==> src/rtl/exc_seq.sv <==
`default_nettype none
// ============================================================================
//  Module      : exc_seq
//  Description : Exception/interrupt entry and ERET sequencer for the 5-stage
//                MIPS pipeline. Freezes the pipeline, drains multi-cycle units
//                (bounded by DRAIN_MAX), flushes F/D/E/M and redirects fetch to
//                the handler or to the latched EPC. Optional build macro:
//                EXC_SEQ_STATS_EN enables saturating exception/ERET counters.
//  Revision    : 1.0 - initial release
// ============================================================================
module exc_seq #(
    parameter logic [31:0] HANDLER_PC = 32'h0000_4180,
    parameter int          DRAIN_MAX  = 8
) (
    input  logic        clk,
    input  logic        reset,
    input  logic        req,
    input  logic        eret_m,
    input  logic [31:0] epc,
    input  logic        stall_in,
    output logic        hold,
    output logic        flush,
    output logic        redirect,
    output logic [31:0] redirect_pc,
    output logic        exclr,
    output logic        active,
    output logic        drain_timeout,
    output logic [15:0] exc_cnt,
    output logic [15:0] eret_cnt
);

    localparam int CNT_W = $clog2(DRAIN_MAX + 1);
    localparam logic [CNT_W-1:0] c_CNT_MAX = CNT_W'(DRAIN_MAX);

    localparam logic [2:0] c_IDLE       = 3'd0;
    localparam logic [2:0] c_DRAIN_EXC  = 3'd1;
    localparam logic [2:0] c_DRAIN_ERET = 3'd2;
    localparam logic [2:0] c_FLUSH_EXC  = 3'd3;
    localparam logic [2:0] c_FLUSH_ERET = 3'd4;

    logic [2:0]       state_q, state_d;
    logic [CNT_W-1:0] cnt_q, cnt_d;
    logic [31:0]      epc_q, epc_d;
    logic             drain_timeout_q, drain_timeout_d;

    logic             w_idle;
    logic             w_drain_done;
    logic             w_flush_exc;
    logic             w_flush_eret;

    assign w_idle       = (state_q == c_IDLE);
    assign w_drain_done = ~stall_in | (cnt_q == c_CNT_MAX);
    assign w_flush_exc  = (state_q == c_FLUSH_EXC);
    assign w_flush_eret = (state_q == c_FLUSH_ERET);

    always_comb begin
        state_d         = state_q;
        cnt_d           = cnt_q;
        epc_d           = epc_q;
        drain_timeout_d = drain_timeout_q;
        case (state_q)
            c_IDLE: begin
                // req has priority: a simultaneous ERET is the faulting instruction
                if (req) begin
                    state_d = stall_in ? c_DRAIN_EXC : c_FLUSH_EXC;
                    cnt_d   = '0;
                end else if (eret_m) begin
                    state_d = stall_in ? c_DRAIN_ERET : c_FLUSH_ERET;
                    cnt_d   = '0;
                    epc_d   = epc;
                end
            end
            c_DRAIN_EXC, c_DRAIN_ERET: begin
                if (w_drain_done) begin
                    state_d = (state_q == c_DRAIN_EXC) ? c_FLUSH_EXC : c_FLUSH_ERET;
                    if (stall_in) begin
                        drain_timeout_d = 1'b1;
                    end
                end else begin
                    cnt_d = cnt_q + CNT_W'(1);
                end
            end
            c_FLUSH_EXC, c_FLUSH_ERET: begin
                state_d = c_IDLE;
            end
            default: begin
                state_d = c_IDLE;
            end
        endcase
    end

    always_ff @(posedge clk) begin
        if (reset) begin
            state_q         <= c_IDLE;
            cnt_q           <= '0;
            epc_q           <= '0;
            drain_timeout_q <= 1'b0;
        end else begin
            state_q         <= state_d;
            cnt_q           <= cnt_d;
            epc_q           <= epc_d;
            drain_timeout_q <= drain_timeout_d;
        end
    end

    // The acceptance term is masked during reset since nothing is accepted then
    assign hold          = ~w_idle | (~reset & (req | eret_m));
    assign active        = ~w_idle;
    assign flush         = w_flush_exc | w_flush_eret;
    assign redirect      = w_flush_exc | w_flush_eret;
    assign exclr         = w_flush_eret;
    assign redirect_pc   = w_flush_exc  ? HANDLER_PC :
                           w_flush_eret ? epc_q      : 32'h0;
    assign drain_timeout = drain_timeout_q;

`ifdef EXC_SEQ_STATS_EN
    logic [15:0] exc_cnt_q, exc_cnt_d;
    logic [15:0] eret_cnt_q, eret_cnt_d;

    always_comb begin
        exc_cnt_d  = exc_cnt_q;
        eret_cnt_d = eret_cnt_q;
        if (w_flush_exc && (exc_cnt_q != 16'hFFFF)) begin
            exc_cnt_d = exc_cnt_q + 16'd1;
        end
        if (w_flush_eret && (eret_cnt_q != 16'hFFFF)) begin
            eret_cnt_d = eret_cnt_q + 16'd1;
        end
    end

    always_ff @(posedge clk) begin
        if (reset) begin
            exc_cnt_q  <= 16'h0;
            eret_cnt_q <= 16'h0;
        end else begin
            exc_cnt_q  <= exc_cnt_d;
            eret_cnt_q <= eret_cnt_d;
        end
    end

    assign exc_cnt  = exc_cnt_q;
    assign eret_cnt = eret_cnt_q;
`else
    assign exc_cnt  = 16'h0;
    assign eret_cnt = 16'h0;
`endif

endmodule
`default_nettype wire

==> config.mk <==
export PLATFORM = ihp-sg13g2
export DESIGN_NAME = exc_seq
export DESIGN_NICKNAME = d
export VERILOG_FILES = /design/src/rtl/exc_seq.sv
export SDC_FILE = /design/constraint.sdc
export NUM_CORES = 1
export LEC_CHECK = 0
export ABC_CLOCK_PERIOD_IN_PS = 1200
export BUFFER_PORTS_ARGS = -buffer_cell sg13g2_buf_2
export CORE_MARGIN = 20
export CORE_UTILIZATION = 49
export CTS_CLUSTER_SIZE = 6
export DETAILED_ROUTE_END_ITERATION = 12
export PLACE_DENSITY = 0.91
export SLEW_MARGIN = 20
export SYNTH_ARGS = -nofsm -noshare
export SYNTH_HDL_FRONTEND = slang
export SYNTH_SLANG_ARGS = --single-unit
==> constraint.sdc <==
create_clock -name clk -period 1.2 [get_ports clk]
set_input_delay 0.06 -clock clk [delete_from_list [all_inputs] [get_ports clk]]
set_output_delay 0.06 -clock clk [all_outputs]
set_load 0.005 [all_outputs]
* Yosys cells after proc, flatten, opt, wreduce, memory -nomap -nowiden
Index checks and enable logic that the tools add are counted.
Storage, ports and cells: register bits 40, bits of input ports 37, output and inout port bits 70, logic and storage cells 42
Operators by class: $add $sub $neg 1, equal/unequal tests 8, mux-type cells 13, bitwise logic cells 9, reduce and logical (&&, ||, !) cells 7
Operators by type and width (number):
- 32-bit 2-to-1 mux | 2
- 3-bit 2-to-1 mux | 5
- 4-bit 2-to-1 mux | 3
- 3-bit AND reduction | 3
- 4-bit one-hot mux with 2 select lines | 1
- 3-bit by 2-bit == test with 1-bit output (second input constant) | 2
- 3-bit one-hot mux with 2 select lines | 1
- 4-bit by 1-bit adder with 4-bit output (second input constant) | 1
- 4-bit == test (second input constant) | 1
- 2-bit != test (second input constant) | 2
- 1-bit inverter | 4
- 1-bit bitwise OR | 4
- 3-bit by 1-bit == test with 1-bit output (second input constant) | 1
- 3-bit == test (second input constant) | 1
- 3-bit logical NOT | 1
- 3-bit != test (second input constant) | 1
- 2-bit 2-to-1 mux | 1
- 2-bit AND reduction | 1
- 2-bit nonzero test | 1
- 2-bit OR reduction | 1
- 1-bit bitwise AND | 1

* Depth between registers and ports, before layout
Gate-level depths: netlist (run 1).
depth after elaboration 4, depth in mapped cells 7, gate-level depth less buffers 4

* Worst setup path after synthesis (run 1)
Ideal clock, no wire load.
path kind register to register, from reg state_q[1], to reg cnt_q[2], setup time 0.126 ns, arrival 0.827 ns, required time 1.074 ns, slack 0.247 ns, stages on the path, launching flop included 6, buffers on the path 1, clock period less this slack 0.953 ns, cell sequence dfrbpq_1 -> buf_16 -> nand2b_1 -> a221oi_1 -> nand2b_1 -> a22oi_1
On the way: longest elaborated chain between the ends 4, elaborated cells between the ends (all ways) 9, classes of those cells eq/ne: 4; mux: 1; reduce/logical: 4
RTL lines:
- start, declared | RTL line 41 | logic [2:0] state_q, state_d;
- start signal, assigned | RTL line 94 | state_q <= c_IDLE;
- start signal, assigned | RTL line 99 | state_q <= state_d;
- 3-bit by 1-bit == test with 1-bit output or 3-bit by 2-bit == test with 1-bit output (tied branches) | RTL line 61 | case (state_q)
- 2-bit OR reduction | RTL line 61
- 2-bit != test (no source line) or 2-bit nonzero test (tied branches)
- 3-bit AND reduction (no source line)
- end signal, assigned | RTL line 100 | cnt_q <= cnt_d;
- end, declared | RTL line 42 | logic [CNT_W-1:0] cnt_q, cnt_d;
Several ways; a longest one is shown, not always the timed one. A chain may end at the register's enable or synchronous reset.

* Final worst setup path (run 1)
from reg state_q[2], to out redirect_pc[29]
On the way: longest elaborated chain between the ends 3, elaborated cells between the ends (all ways) 4, classes of those cells eq/ne: 2; mux: 2
RTL lines:
- 3-bit == test | RTL line 54 | assign w_flush_eret = (state_q == c_FLUSH_ERET);
- 32-bit 2-to-1 mux | RTL line 113 | w_flush_eret ? epc_q : 32'h0;
- 32-bit 2-to-1 mux * | RTL line 112 | assign redirect_pc = w_flush_exc ? HANDLER_PC :
- end, declared | RTL line 24 | output logic [31:0] redirect_pc,
Mark *: on every way between the ends. The rest lies on a longest branch, timed or not.

==> results.tsv, run 1 <==
stage	metric	value	unit
sta	final hold slack	0.0112	ns
critical_path	critical path startpoint	state_q[2]	
floorplanning	Die Ht	131	um
cells_and_area	Layout Nets	471	
yosys	Syn Area/Cell	14.6	um^2
sta	Fmax	891	MHz
floorplanning	tap cells	0	
sta	pins over their fanout limit	0	
critical_path	family with the most delay on the worst path	buffers and inverters	
detailed_routing	final WL	9630	um
place	gpl congestion	0.543	
global_routing	first-pass GRT wire length	14100	um
yosys	Yosys top cell by area	dfrbpq_1	
critical_path	r2r worst-path depth	5	
floorplanning	Ports	107	
critical_path	critical path endpoint category	primary output	
clocking	CTS tree	done	
critical_path	crit path cell chain	inv_1 -> nor3_2 -> buf_2 -> buf_1 -> buf_1 -> and2_1 -> buf_2	
power	sequential share of power	65.4	%
cells_and_area	Finished Core Util	69.3	%
clocking	Worst-path clk slew	0.04	ns
sta	Worst Clk Skew	0.00343	ns
yosys	Synth Instances	280	
critical_path	CP required	1.14	ns
clocking	CTS sink count	40	
critical_path	crit path launch type	flop	
cells_and_area	share of cells above drive strength 1	21.5	%
critical_path	reg2reg end	epc_q[22]	
min_path	Hold Crit Depth	3	
sta	Tcrit/Tclk final	93.6	%
global_routing	initial antenna violation count	0	
yosys	share of the synthesized area in the top cell type	48.0	%
power	Clock power frac	18.5	%
cells_and_area	# diodes	0	
power	LEAKAGE	176	nW
critical_path	highest fanout seen on the critical path	5	
critical_path	Max stage delay on crit path	0.22	ns
clocking	CTS max path bufs	2	
power	Psw	0.606	mW
sta	final hold violations	0	
power	worst vdd rail ir drop	0.00482	V
clocking	H-tree depth	3	
yosys	Area contributors post-synth	dfrbpq_1 (48%), nand2_1 (12%), a21oi_1 (8.4%)	
yosys	count leader, synth	nand2_1	
clocking	Worst-Skew Late Latency	0.22	ns
sta	min Tclk post-route	1.12	ns
sta	count of final setup violators	0	
power	Power, Total	3.04	mW
place	Port Buffer Count	74	
detailed_routing	via/cell ratio	4.78	
global_routing	number of global-route vias before repair	2047	
min_path	worst min-delay path category	in -> reg	
floorplanning	die footprint	0.0172	mm^2
detailed_routing	Initial DRC Count	123	
outcome	outcome	finished clean	
critical_path	Reg2Reg Setup Slack	0.11	ns
detailed_routing	DR vias	2066	
floorplanning	site row count	23	
sta	Worst slew margin	92.6	%
power	PD cells	557	mW/mm^2
power	combinational power share	16.2	%
power	switching share of power	19.9	%
sta	Max Slew Vio Count	0	
detailed_routing	DRC	0	
critical_path	Worst EP arrival	1.06	ns
flow_run	maxcap violations	0	
detailed_routing	DRT Pass-1 Iters	4	
clocking	CTS Buf Count	9	
critical_path	Crit Path Category	reg -> out	
global_routing	remaining global-route overflow	0	
yosys	sequential-to-total area share from yosys stat	48.0	%
cells_and_area	Area Growth Syn to Fin	33.8	%
floorplanning	core area	0.00789	mm^2
detailed_routing	Final ANT Viol Nets	0	
global_routing	gr usage total	7.58	%
global_routing	pin count of the biggest net entering global routing	9	
critical_path	Worst path slowest cell	dfrbpq_2	
yosys	mapped cell area	0.00408	mm^2
detailed_routing	WL per Instance	22.3	um
critical_path	worst path buffer plus inverter count	5	
sta	Worst Tran Pin Value	0.185	ns
floorplanning	initial core utilization	51.8	%
power	Int Power	2.44	mW
floorplanning	die boundary width	131	um
critical_path	crit path to	redirect_pc[29]	
yosys	synth unique cells	27	
yosys	Synth Flop Type	dfrbpq_1	
yosys	Post-synth top cells	nand2_1 (67), buf_1 (40), dfrbpq_1 (40)	
critical_path	reg2reg start	state_q[1]	
yosys	YS warnings	1	
place	post-detail-place hpwl	7710	um
critical_path	Critical Path Stages	7	
yosys	Yosys reg bits	40	
clocking	CTS Root Cell	buf_4	
==> sequential cells by signal, summed over array words and instances, names as in the netlist <==
register and count:
cnt_q 4, drain_timeout 1, epc_q 32, state_q 3
==> worst min-delay path by stage <==
stage	to	startpoint
finish	epc_q[27]	epc[27]
global route	epc_q[3]	epc[3]
floorplan	epc_q[0]	epc[0]
global placement	epc_q[21]	epc[21]
CTS	epc_q[1]	epc[1]
detailed placement	epc_q[13]	epc[13]
==> final cells by class <==
class	instances	area (um^2)
fillers	419	2420
flip-flops and latches	40	1960
multi-input cells	181	1590
repair buffers	122	1210
tie cells	72	523
clock buffers	9	131
inverters	8	43.5
==> stage by stage <==
stage	area, um^2	setup slack (ns)	std cells	setup TNS, ns
floorplan	4590	0.247	350	0
global placement	4950	0.176	399	0
detailed placement	4950	0.105	399	0
CTS	5270	-0.0196	419	-0.0702
global route	5460	-0.00109	432	-0.00176
finish	5460	0.0773	432	0
==> worst reg2reg max path: cells and delay by family, from the launching register on <==
| family | cells | stage delay [ns] |
|---|---|---|
| DFF | 1 | 0.23 |
| AOI/OAI and AO/OA | 1 | 0.08 |
| buffers and inverters | 1 | 0.19 |
| and+or+nand+nor | 3 | 0.47 |
==> power by group through the flow <==
stage | clock network, mW | logic (mW) | registers (mW)
floorplan | 0 | 0.362 | 1.99
global placement | 0 | 0.409 | 2.00
detailed placement | 0 | 0.424 | 2.01
CTS | 0.584 | 0.451 | 1.99
global route | 0.634 | 0.553 | 1.99
finish | 0.562 | 0.493 | 1.99
==> repair_timing <==
item / in CTS / in global routing
setup buffers: 0 / 6
hold buffers: 11 / 7
setup endpoints to repair: 24 / 28
endpoints found under the hold margin: 11 / 7
pin swaps: 0 / 1
resized for setup: 4 / 6
==> cells by family (layout without fill, tap and decap cells) <==
| family | after synthesis | after routing | synth area share, % |
|---|---|---|---|
| AND/OR/NAND/NOR | 129 | 129 | 26.1 |
| buffers and inverters | 57 | 139 | 13.0 |
| AO/OA/AOI/OAI | 50 | 50 | 11.9 |
| flip-flops | 40 | 40 | 48.0 |
| other | 2 | 72 | 0.355 |
| XOR/XNOR | 2 | 2 | 0.711 |
==> layout by cell type (no fill, tap or decap), drive strengths merged, types with 5 or more instances in the layout <==
master / instances
buf: 113
nand2: 67
tiehi: 40
dfrbpq: 40
a21oi: 38
and2: 32
tielo: 32
dlygate4sd3: 18
nand2b: 9
inv: 8
nor2: 5
==> layer usage <==
layer   routed length, um  up-vias  GRT usage, %
Metal5                  0        -             0
Metal4                219        0             0
Metal2               5850      904          22.3
Metal1                  -     1126             -
Metal3               3570       36          9.68
No activity file was read; power rests on OpenSTA's default activity.
==> inputs of run 2 (changes only) <==
==> constraint.sdc (replaced) <==
create_clock -name clk -period 1.2 [get_ports clk]
set_input_delay 0.12 -clock clk [delete_from_list [all_inputs] [get_ports clk]]
set_output_delay 0.12 -clock clk [all_outputs]
set_load 0.005 [all_outputs]
==> run 2 against run 1 <==
  * Largest cell class unchanged
  * Final area decreased by 4.7%
  * Die area did not move
  * Wire length down 3.4%
  * First-iteration DRC count grew 7.3%
  * Maximum frequency fell by 1.8%
  * Clock power is 0.9% higher
  * Setup slack worse by 0.020 ns
  * Highest routed layer unchanged
==> results.tsv, run 2 (same netlist as run 1, synthesis figures left out) <==
stage	metric	value	unit	change
place	DP Area	0.00494	mm^2	was 0.00495 mm^2
detailed_routing	Final ANT Viol Nets	0		unchanged
clocking	Worst-Skew Late Latency	0.22	ns	about the same
place	gpl congestion	0.540		was 0.543
clocking	Worst-path clk slew	0.04	ns	about the same
power	LEAKAGE	186	nW	was 176 nW
power	worst vdd rail ir drop	0.00470	V	was 0.00482 V
global_routing	gr usage total	7.54	%	was 7.58%
power	sequential share of power	65.6	%	was 65.4%
sta	Fmax	875	MHz	was 891 MHz
clocking	CTS Buf Count	9		unchanged
critical_path	critical path endpoint category	primary output		unchanged
cells_and_area	fill count	446		was 419
cells_and_area	max reg flops	32		unchanged
detailed_routing	final WL	9310	um	was 9630 um
global_routing	number of global-route vias before repair	2076		was 2,047
global_routing	pin count of the biggest net entering global routing	9		unchanged
critical_path	CP required	1.08	ns	was 1.14 ns
critical_path	r2r worst-path depth	6		was 5
power	Clock power frac	18.7	%	was 18.5%
floorplanning	die footprint	0.0172	mm^2	unchanged
place	Port Buffer Count	74		unchanged
cells_and_area	most frequent cells in the layout	buf_2 (77), nand2_1 (66), tiehi (40), a21oi_1 (38), dfrbpq_1 (37)		was buf_2 (77), nand2_1 (67), tiehi (40), dfrbpq_1 (39), a21oi_1 (38)
sta	final hold slack	0.0615	ns	was 0.0112 ns
sta	Max Slew Vio Count	0		unchanged
sta	final hold violations	0		unchanged
cells_and_area	area of the multi-input gates	0.00158	mm^2	was 0.00159 mm^2
power	PD cells	583	mW/mm^2	was 557 mW/mm^2
cells_and_area	most common cell after layout, fill and taps aside	buf_2		unchanged
critical_path	highest fanout seen on the critical path	7		was 5
min_path	Hold Crit Depth	3		unchanged
power	Int Power	2.43	mW	was 2.44 mW
place	post-detail-place hpwl	7670	um	was 7710 um
sta	pins over their fanout limit	0		unchanged
critical_path	critical path startpoint	state_q[1]		was state_q[2]
global_routing	first-pass GRT wire length	14100	um	about the same
sta	min Tclk post-route	1.14	ns	was 1.12 ns
cells_and_area	Post-Layout Cell Count	413		was 432
sta	Tcrit/Tclk final	95.3	%	was 93.6%
sta	Worst slew margin	88.8	%	was 92.6%
min_path	Hold Path End	epc_q[25]		was epc_q[27]
place	Cells after DPL	397		was 399
cells_and_area	Layout Nets	452		was 471
detailed_routing	DRC	0		unchanged
cells_and_area	Top Registers	epc_q x32, cnt_q x4, state_q x3		unchanged
flow_run	maxcap violations	0		unchanged
outcome	outcome	finished clean		unchanged
cells_and_area	post-route cell area	0.00521	mm^2	was 0.00546 mm^2
cells_and_area	# diodes	0		unchanged
floorplanning	die boundary width	131	um	unchanged
critical_path	Crit Path Category	reg -> out		unchanged
sta	count of final setup violators	0		unchanged
critical_path	crit path launch type	flop		unchanged
power	combinational power share	15.7	%	was 16.2%
cells_and_area	Area Growth Syn to Fin	27.5	%	was 33.8%
detailed_routing	WL per Instance	22.5	um	was 22.3 um
detailed_routing	DR vias	1995		was 2,066
min_path	worst min-delay path category	in -> reg		unchanged
clocking	CTS Root Cell	buf_4		unchanged
floorplanning	site row count	23		unchanged
min_path	Worst Min Path Start	epc[25]		was epc[27]
detailed_routing	Metal4 WL	187	um	was 219 um
cells_and_area	register area	0.00197	mm^2	was 0.00196 mm^2
critical_path	Worst EP arrival	1.02	ns	was 1.06 ns
power	Psw	0.609	mW	was 0.606 mW
floorplanning	Ports	107		unchanged
cells_and_area	Biggest register	epc_q		unchanged
detailed_routing	WL Metal2	5570	um	was 5850 um
global_routing	remaining global-route overflow	0		unchanged
critical_path	reg2reg end	epc_q[18]		was epc_q[22]
critical_path	reg2reg start	state_q[2]		was state_q[1]
clocking	CTS max path bufs	2		unchanged
floorplanning	tap cells	0		unchanged
power	Power, Total	3.03	mW	was 3.04 mW
sta	Setup WS post-layout	0.0569	ns	was 0.0773 ns
cells_and_area	share of cells above drive strength 1	24.2	%	was 21.5%
detailed_routing	DRT Pass-1 Iters	4		unchanged
clocking	CTS sink count	40		unchanged
place	pre-CTS WS	0.00871	ns	was 0.105 ns
detailed_routing	via/cell ratio	4.83		was 4.78
critical_path	Reg2Reg Setup Slack	0.08	ns	was 0.11 ns
detailed_routing	Metal3 wire length	3550	um	was 3570 um
clocking	H-tree depth	3		unchanged
sta	Worst Clk Skew	0.00317	ns	was 0.00343 ns
floorplanning	core area	0.00789	mm^2	unchanged
sta	Worst Tran Pin Value	0.280	ns	was 0.185 ns
global_routing	initial antenna violation count	0		unchanged
detailed_routing	Initial DRC Count	132		was 123
floorplanning	Die Ht	131	um	unchanged
clocking	CTS tree	done		unchanged
floorplanning	initial core utilization	51.8	%	unchanged
power	switching share of power	20.1	%	was 19.9%
==> run 2: layout make-up <==
type / count / share of cell area [%]
sequential: 40 / 37.7
inverter: 8 / 0.871
multi-input combinational: 181 / 30.4
tie: 72 / 10.0
timing repair buffer: 103 / 18.4
clock buffer: 9 / 2.51
==> run 2: worst max-delay path by stage <==
stage	end	slack (ns)
after detailed placement	cnt_q[2]	0.009
after floorplan	cnt_q[2]	0.25
final	redirect_pc[0]	0.06
after global placement	cnt_q[2]	0.07
after global routing	redirect_pc[0]	-0.002
after CTS	cnt_q[2]	0.0002
==> run 2: power by group through the flow <==
| stage | Sequential [mW] | Clock, mW | Combinational, mW |
|---|---|---|---|
| after floorplan | 1.99 | 0 | 0.362 |
| after global placement | 2.00 | 0 | 0.411 |
| after detailed placement | 2.01 | 0 | 0.425 |
| after CTS | 1.99 | 0.580 | 0.444 |
| after global routing | 2.00 | 0.633 | 0.531 |
| final | 1.99 | 0.567 | 0.477 |
==> run 2: timing repair <==
action | CTS | global route
hold buffers | 0 | 0
setup buffers | 2 | 5
pin swaps | 1 | 3
endpoints found under the setup margin | 24 | 46
gates resized for setup | 9 | 9
==> run 2: worst max-delay path: stages (launching register included) <==
cell      delay [ns]
dfrbpq_2        0.23
nor3_2          0.17
buf_8           0.12
buf_4           0.10
and2_1          0.10
buf_2           0.08
==> run 2: stage by stage <==
| stage | utilization (%) | setup TNS, ns |
|---|---|---|
| final | 66.0 | 0 |
| after global routing | 66.0 | -0.00166 |
| after CTS | 65.1 | 0 |
| after detailed placement | 62.6 | 0 |
| after global placement | 62.6 | 0 |
| after floorplan | - | 0 |
==> run 2: layer usage <==
| layer | up-vias | global-route usage (%) | part of all wire [%] |
|---|---|---|---|
| Metal2 | 869 | 21.2 | 60 |
| Metal4 | 0 | 0.271 | 2.0 |
| Metal3 | 36 | 10.2 | 38 |
| Metal5 | - | 0 | 0 |
| Metal1 | 1090 | - | - |
==> inputs of run 3 (changes only) <==
--- a/config.mk
+++ b/config.mk
@@ -5,7 +5,7 @@
 export SDC_FILE = /design/constraint.sdc
 export NUM_CORES = 1
 export LEC_CHECK = 0
-export ABC_CLOCK_PERIOD_IN_PS = 1200
+export ABC_CLOCK_PERIOD_IN_PS = 1100
 export BUFFER_PORTS_ARGS = -buffer_cell sg13g2_buf_2
 export CORE_MARGIN = 20
 export CORE_UTILIZATION = 49
==> constraint.sdc (replaced) <==
create_clock -name clk -period 1.1 [get_ports clk]
set_input_delay 0.11 -clock clk [delete_from_list [all_inputs] [get_ports clk]]
set_output_delay 0.11 -clock clk [all_outputs]
set_load 0.005 [all_outputs]
==> run 3 against run 2 <==
  * The run now ends with negative setup slack unresolved
  * Sequential power increased by 9%
  * Final cell count is 1.9% higher
  * Setup slack got worse by 0.083 ns
  * Power is 12% higher
  * Clock power increased by 11%
  * Utilization up 2.0 points
  * Register-to-register slack worse by 0.08 ns
  * Final area rose by 3.1%
  * Flip-flop and latch count is the same
  * First-iteration DRC count is 3.8% higher
  * Critical path type unchanged
  * Critical endpoint is now redirect_pc[8]
  * Largest power group unchanged
==> results.tsv, run 3 (same netlist as run 1, synthesis figures left out) <==
stage	metric	value	unit	change
cells_and_area	Area Growth Syn to Fin	31.4	%	was 27.5%
place	gpl congestion	0.541		was 0.540
place	pre-CTS WS	-0.0124	ns	was 0.00871 ns
clocking	CTS tree	done		unchanged
cells_and_area	Layout Nets	460		was 452
critical_path	crit path launch type	flop		unchanged
power	Clock power frac	18.5	%	was 18.7%
power	worst vdd rail ir drop	0.00608	V	was 0.00470 V
power	PD cells	632	mW/mm^2	was 583 mW/mm^2
sta	Max Slew Vio Count	0		unchanged
floorplanning	tap cells	0		unchanged
sta	Tcrit/Tclk final	102	%	
clocking	Worst-path clk slew	0.04	ns	about the same
clocking	CTS Root Cell	buf_4		unchanged
cells_and_area	register area	0.00197	mm^2	unchanged
cells_and_area	fill count	393		was 446
power	sequential share of power	63.9	%	was 65.6%
outcome	outcome	complete, but fails checks		was finished clean
power	combinational power share	17.5	%	was 15.7%
cells_and_area	most frequent cells in the layout	buf_2 (87), nand2_1 (67), tiehi (40), a21oi_1 (38), dfrbpq_1 (37)		was buf_2 (77), nand2_1 (66), tiehi (40), a21oi_1 (38), dfrbpq_1 (37)
min_path	worst min-delay path category	in -> reg		unchanged
clocking	cts hold-fix bufs	0		unchanged
sta	min Tclk post-route	1.13	ns	
clocking	H-tree depth	3		unchanged
critical_path	family with the most delay on the worst path	buffers and inverters		unchanged
place	Port Buffer Count	74		unchanged
critical_path	worst path buffer plus inverter count	4		was 3
power	Psw	0.693	mW	was 0.609 mW
cells_and_area	area of the multi-input gates	0.00160	mm^2	was 0.00158 mm^2
floorplanning	die boundary width	131	um	unchanged
sta	final hold slack	0.0456	ns	was 0.0615 ns
place	Cells after DPL	403		was 397
clocking	CTS max path bufs	2		unchanged
global_routing	remaining global-route overflow	0		unchanged
critical_path	CP required	0.99	ns	was 1.08 ns
cells_and_area	Biggest register	epc_q		unchanged
sta	setup repair after global routing missed its margin	true		
global_routing	first-pass GRT wire length	13900	um	was 14,100 um
sta	final hold violations	0		unchanged
sta	count of final setup violators	9		was 0
cells_and_area	Top Registers	epc_q x32, cnt_q x4, state_q x3		unchanged
outcome	failing checks	negative setup slack		
power	LEAKAGE	189	nW	was 186 nW
sta	Worst slew margin	92.0	%	was 88.8%
detailed_routing	DRC	0		unchanged
global_routing	initial antenna violation count	0		unchanged
global_routing	number of global-route vias before repair	2002		was 2,076
floorplanning	Die Ht	131	um	unchanged
floorplanning	Ports	107		unchanged
cells_and_area	Post-Layout Cell Count	421		was 413
detailed_routing	DR vias	2053		was 1,995
sta	setup TNS	-0.0580	ns	was 0 ns
cells_and_area	max reg flops	32		unchanged
cells_and_area	# diodes	0		unchanged
sta	Setup WS post-layout	-0.0261	ns	was 0.0569 ns
power	switching share of power	20.4	%	was 20.1%
cells_and_area	most common cell after layout, fill and taps aside	buf_2		unchanged
flow_run	maxcap violations	0		unchanged
critical_path	critical path endpoint category	primary output		unchanged
clocking	Worst-Skew Late Latency	0.23	ns	was 0.22 ns
cells_and_area	Finished Core Util	68.0	%	was 66.0%
detailed_routing	final WL	9370	um	was 9310 um
global_routing	gr usage total	7.38	%	was 7.54%
sta	Worst Clk Skew	0.00837	ns	was 0.00317 ns
detailed_routing	DRT Pass-1 Iters	4		unchanged
global_routing	pin count of the biggest net entering global routing	9		unchanged
place	post-detail-place hpwl	7510	um	was 7670 um
critical_path	Crit Path Category	reg -> out		unchanged
clocking	CTS Buf Count	9		unchanged
sta	pins over their fanout limit	0		unchanged
cells_and_area	post-route cell area	0.00537	mm^2	was 0.00521 mm^2
floorplanning	die footprint	0.0172	mm^2	unchanged
place	DP Area	0.00499	mm^2	was 0.00494 mm^2
floorplanning	core area	0.00789	mm^2	unchanged
critical_path	crit path cell chain	inv_4 -> nor3_2 -> buf_2 -> buf_8 -> a21o_1 -> buf_2		was nor3_2 -> buf_8 -> buf_4 -> and2_1 -> buf_2
detailed_routing	via/cell ratio	4.88		was 4.83
detailed_routing	Initial DRC Count	137		was 132
critical_path	Worst path slowest cell	dfrbpq_2		unchanged
power	Int Power	2.70	mW	was 2.43 mW
cells_and_area	share of cells above drive strength 1	26.8	%	was 24.2%
power	Power, Total	3.39	mW	was 3.03 mW
critical_path	highest fanout seen on the critical path	8		was 7
floorplanning	site row count	23		unchanged
critical_path	Max stage delay on crit path	0.21	ns	was 0.23 ns
detailed_routing	WL per Instance	22.3	um	was 22.5 um
clocking	CTS sink count	40		unchanged
floorplanning	initial core utilization	51.8	%	unchanged
sta	Fmax	888	MHz	
sta	Worst Tran Pin Value	0.200	ns	was 0.280 ns
critical_path	CP dominant cell by count	buf_2		
detailed_routing	Final ANT Viol Nets	0		unchanged
critical_path	Worst EP arrival	1.02	ns	about the same
run 3: worst paths after layout:
check | start | end | slack (ns) | depth (start not counted)
min | epc[24] | epc_q[24] | 0.05 | 3
min reg2reg | drain_timeout | drain_timeout | 0.29 | 2
max | state_q[2] | redirect_pc[8] | -0.03 | 6
max reg2reg | state_q[1] | cnt_q[2] | 0 | 7
run 3: routing by layer:
metal   vias up  GRT usage, %  wire length [um]
Metal1     1105             -                 -
Metal3       53          9.86              3430
Metal5        -             0                 0
Metal2      895          21.2              5770
Metal4        0             0               172
run 3: power by group through the flow:
stage | clock network (mW) | registers, mW | logic (mW)
final | 0.628 | 2.17 | 0.595
after detailed placement | 0 | 2.19 | 0.477
after global routing | 0.697 | 2.17 | 0.653
after CTS | 0.646 | 2.16 | 0.509
after global placement | 0 | 2.19 | 0.461
after floorplan | 0 | 2.17 | 0.395
run 3: what timing repair did:
| action | 4_1_cts | 5_1_grt |
|---|---|---|
| endpoints found under the hold margin | 0 | 0 |
| setup endpoints to repair | 46 | 51 |
| pin swaps | 1 | 7 |
| setup buffers | 8 | 2 |
| resized for setup | 7 | 27 |
run 3: worst register-to-register path, stage delays in order (launching register included):
cell and delay, ns:
dfrbpq_2 0.22, buf_2 0.11, buf_2 0.09, nand2b_1 0.07, a221oi_1 0.20, buf_2 0.14, nand2b_2 0.10, a22oi_1 0.05
run 3: area by class of cell:
class / instances / area share, %
flip-flops and latches: 40 / 36.6
multi-input cells: 181 / 29.8
repair buffers: 111 / 20.4
tie cells: 72 / 9.74
clock buffers: 9 / 2.43
inverters: 8 / 0.947
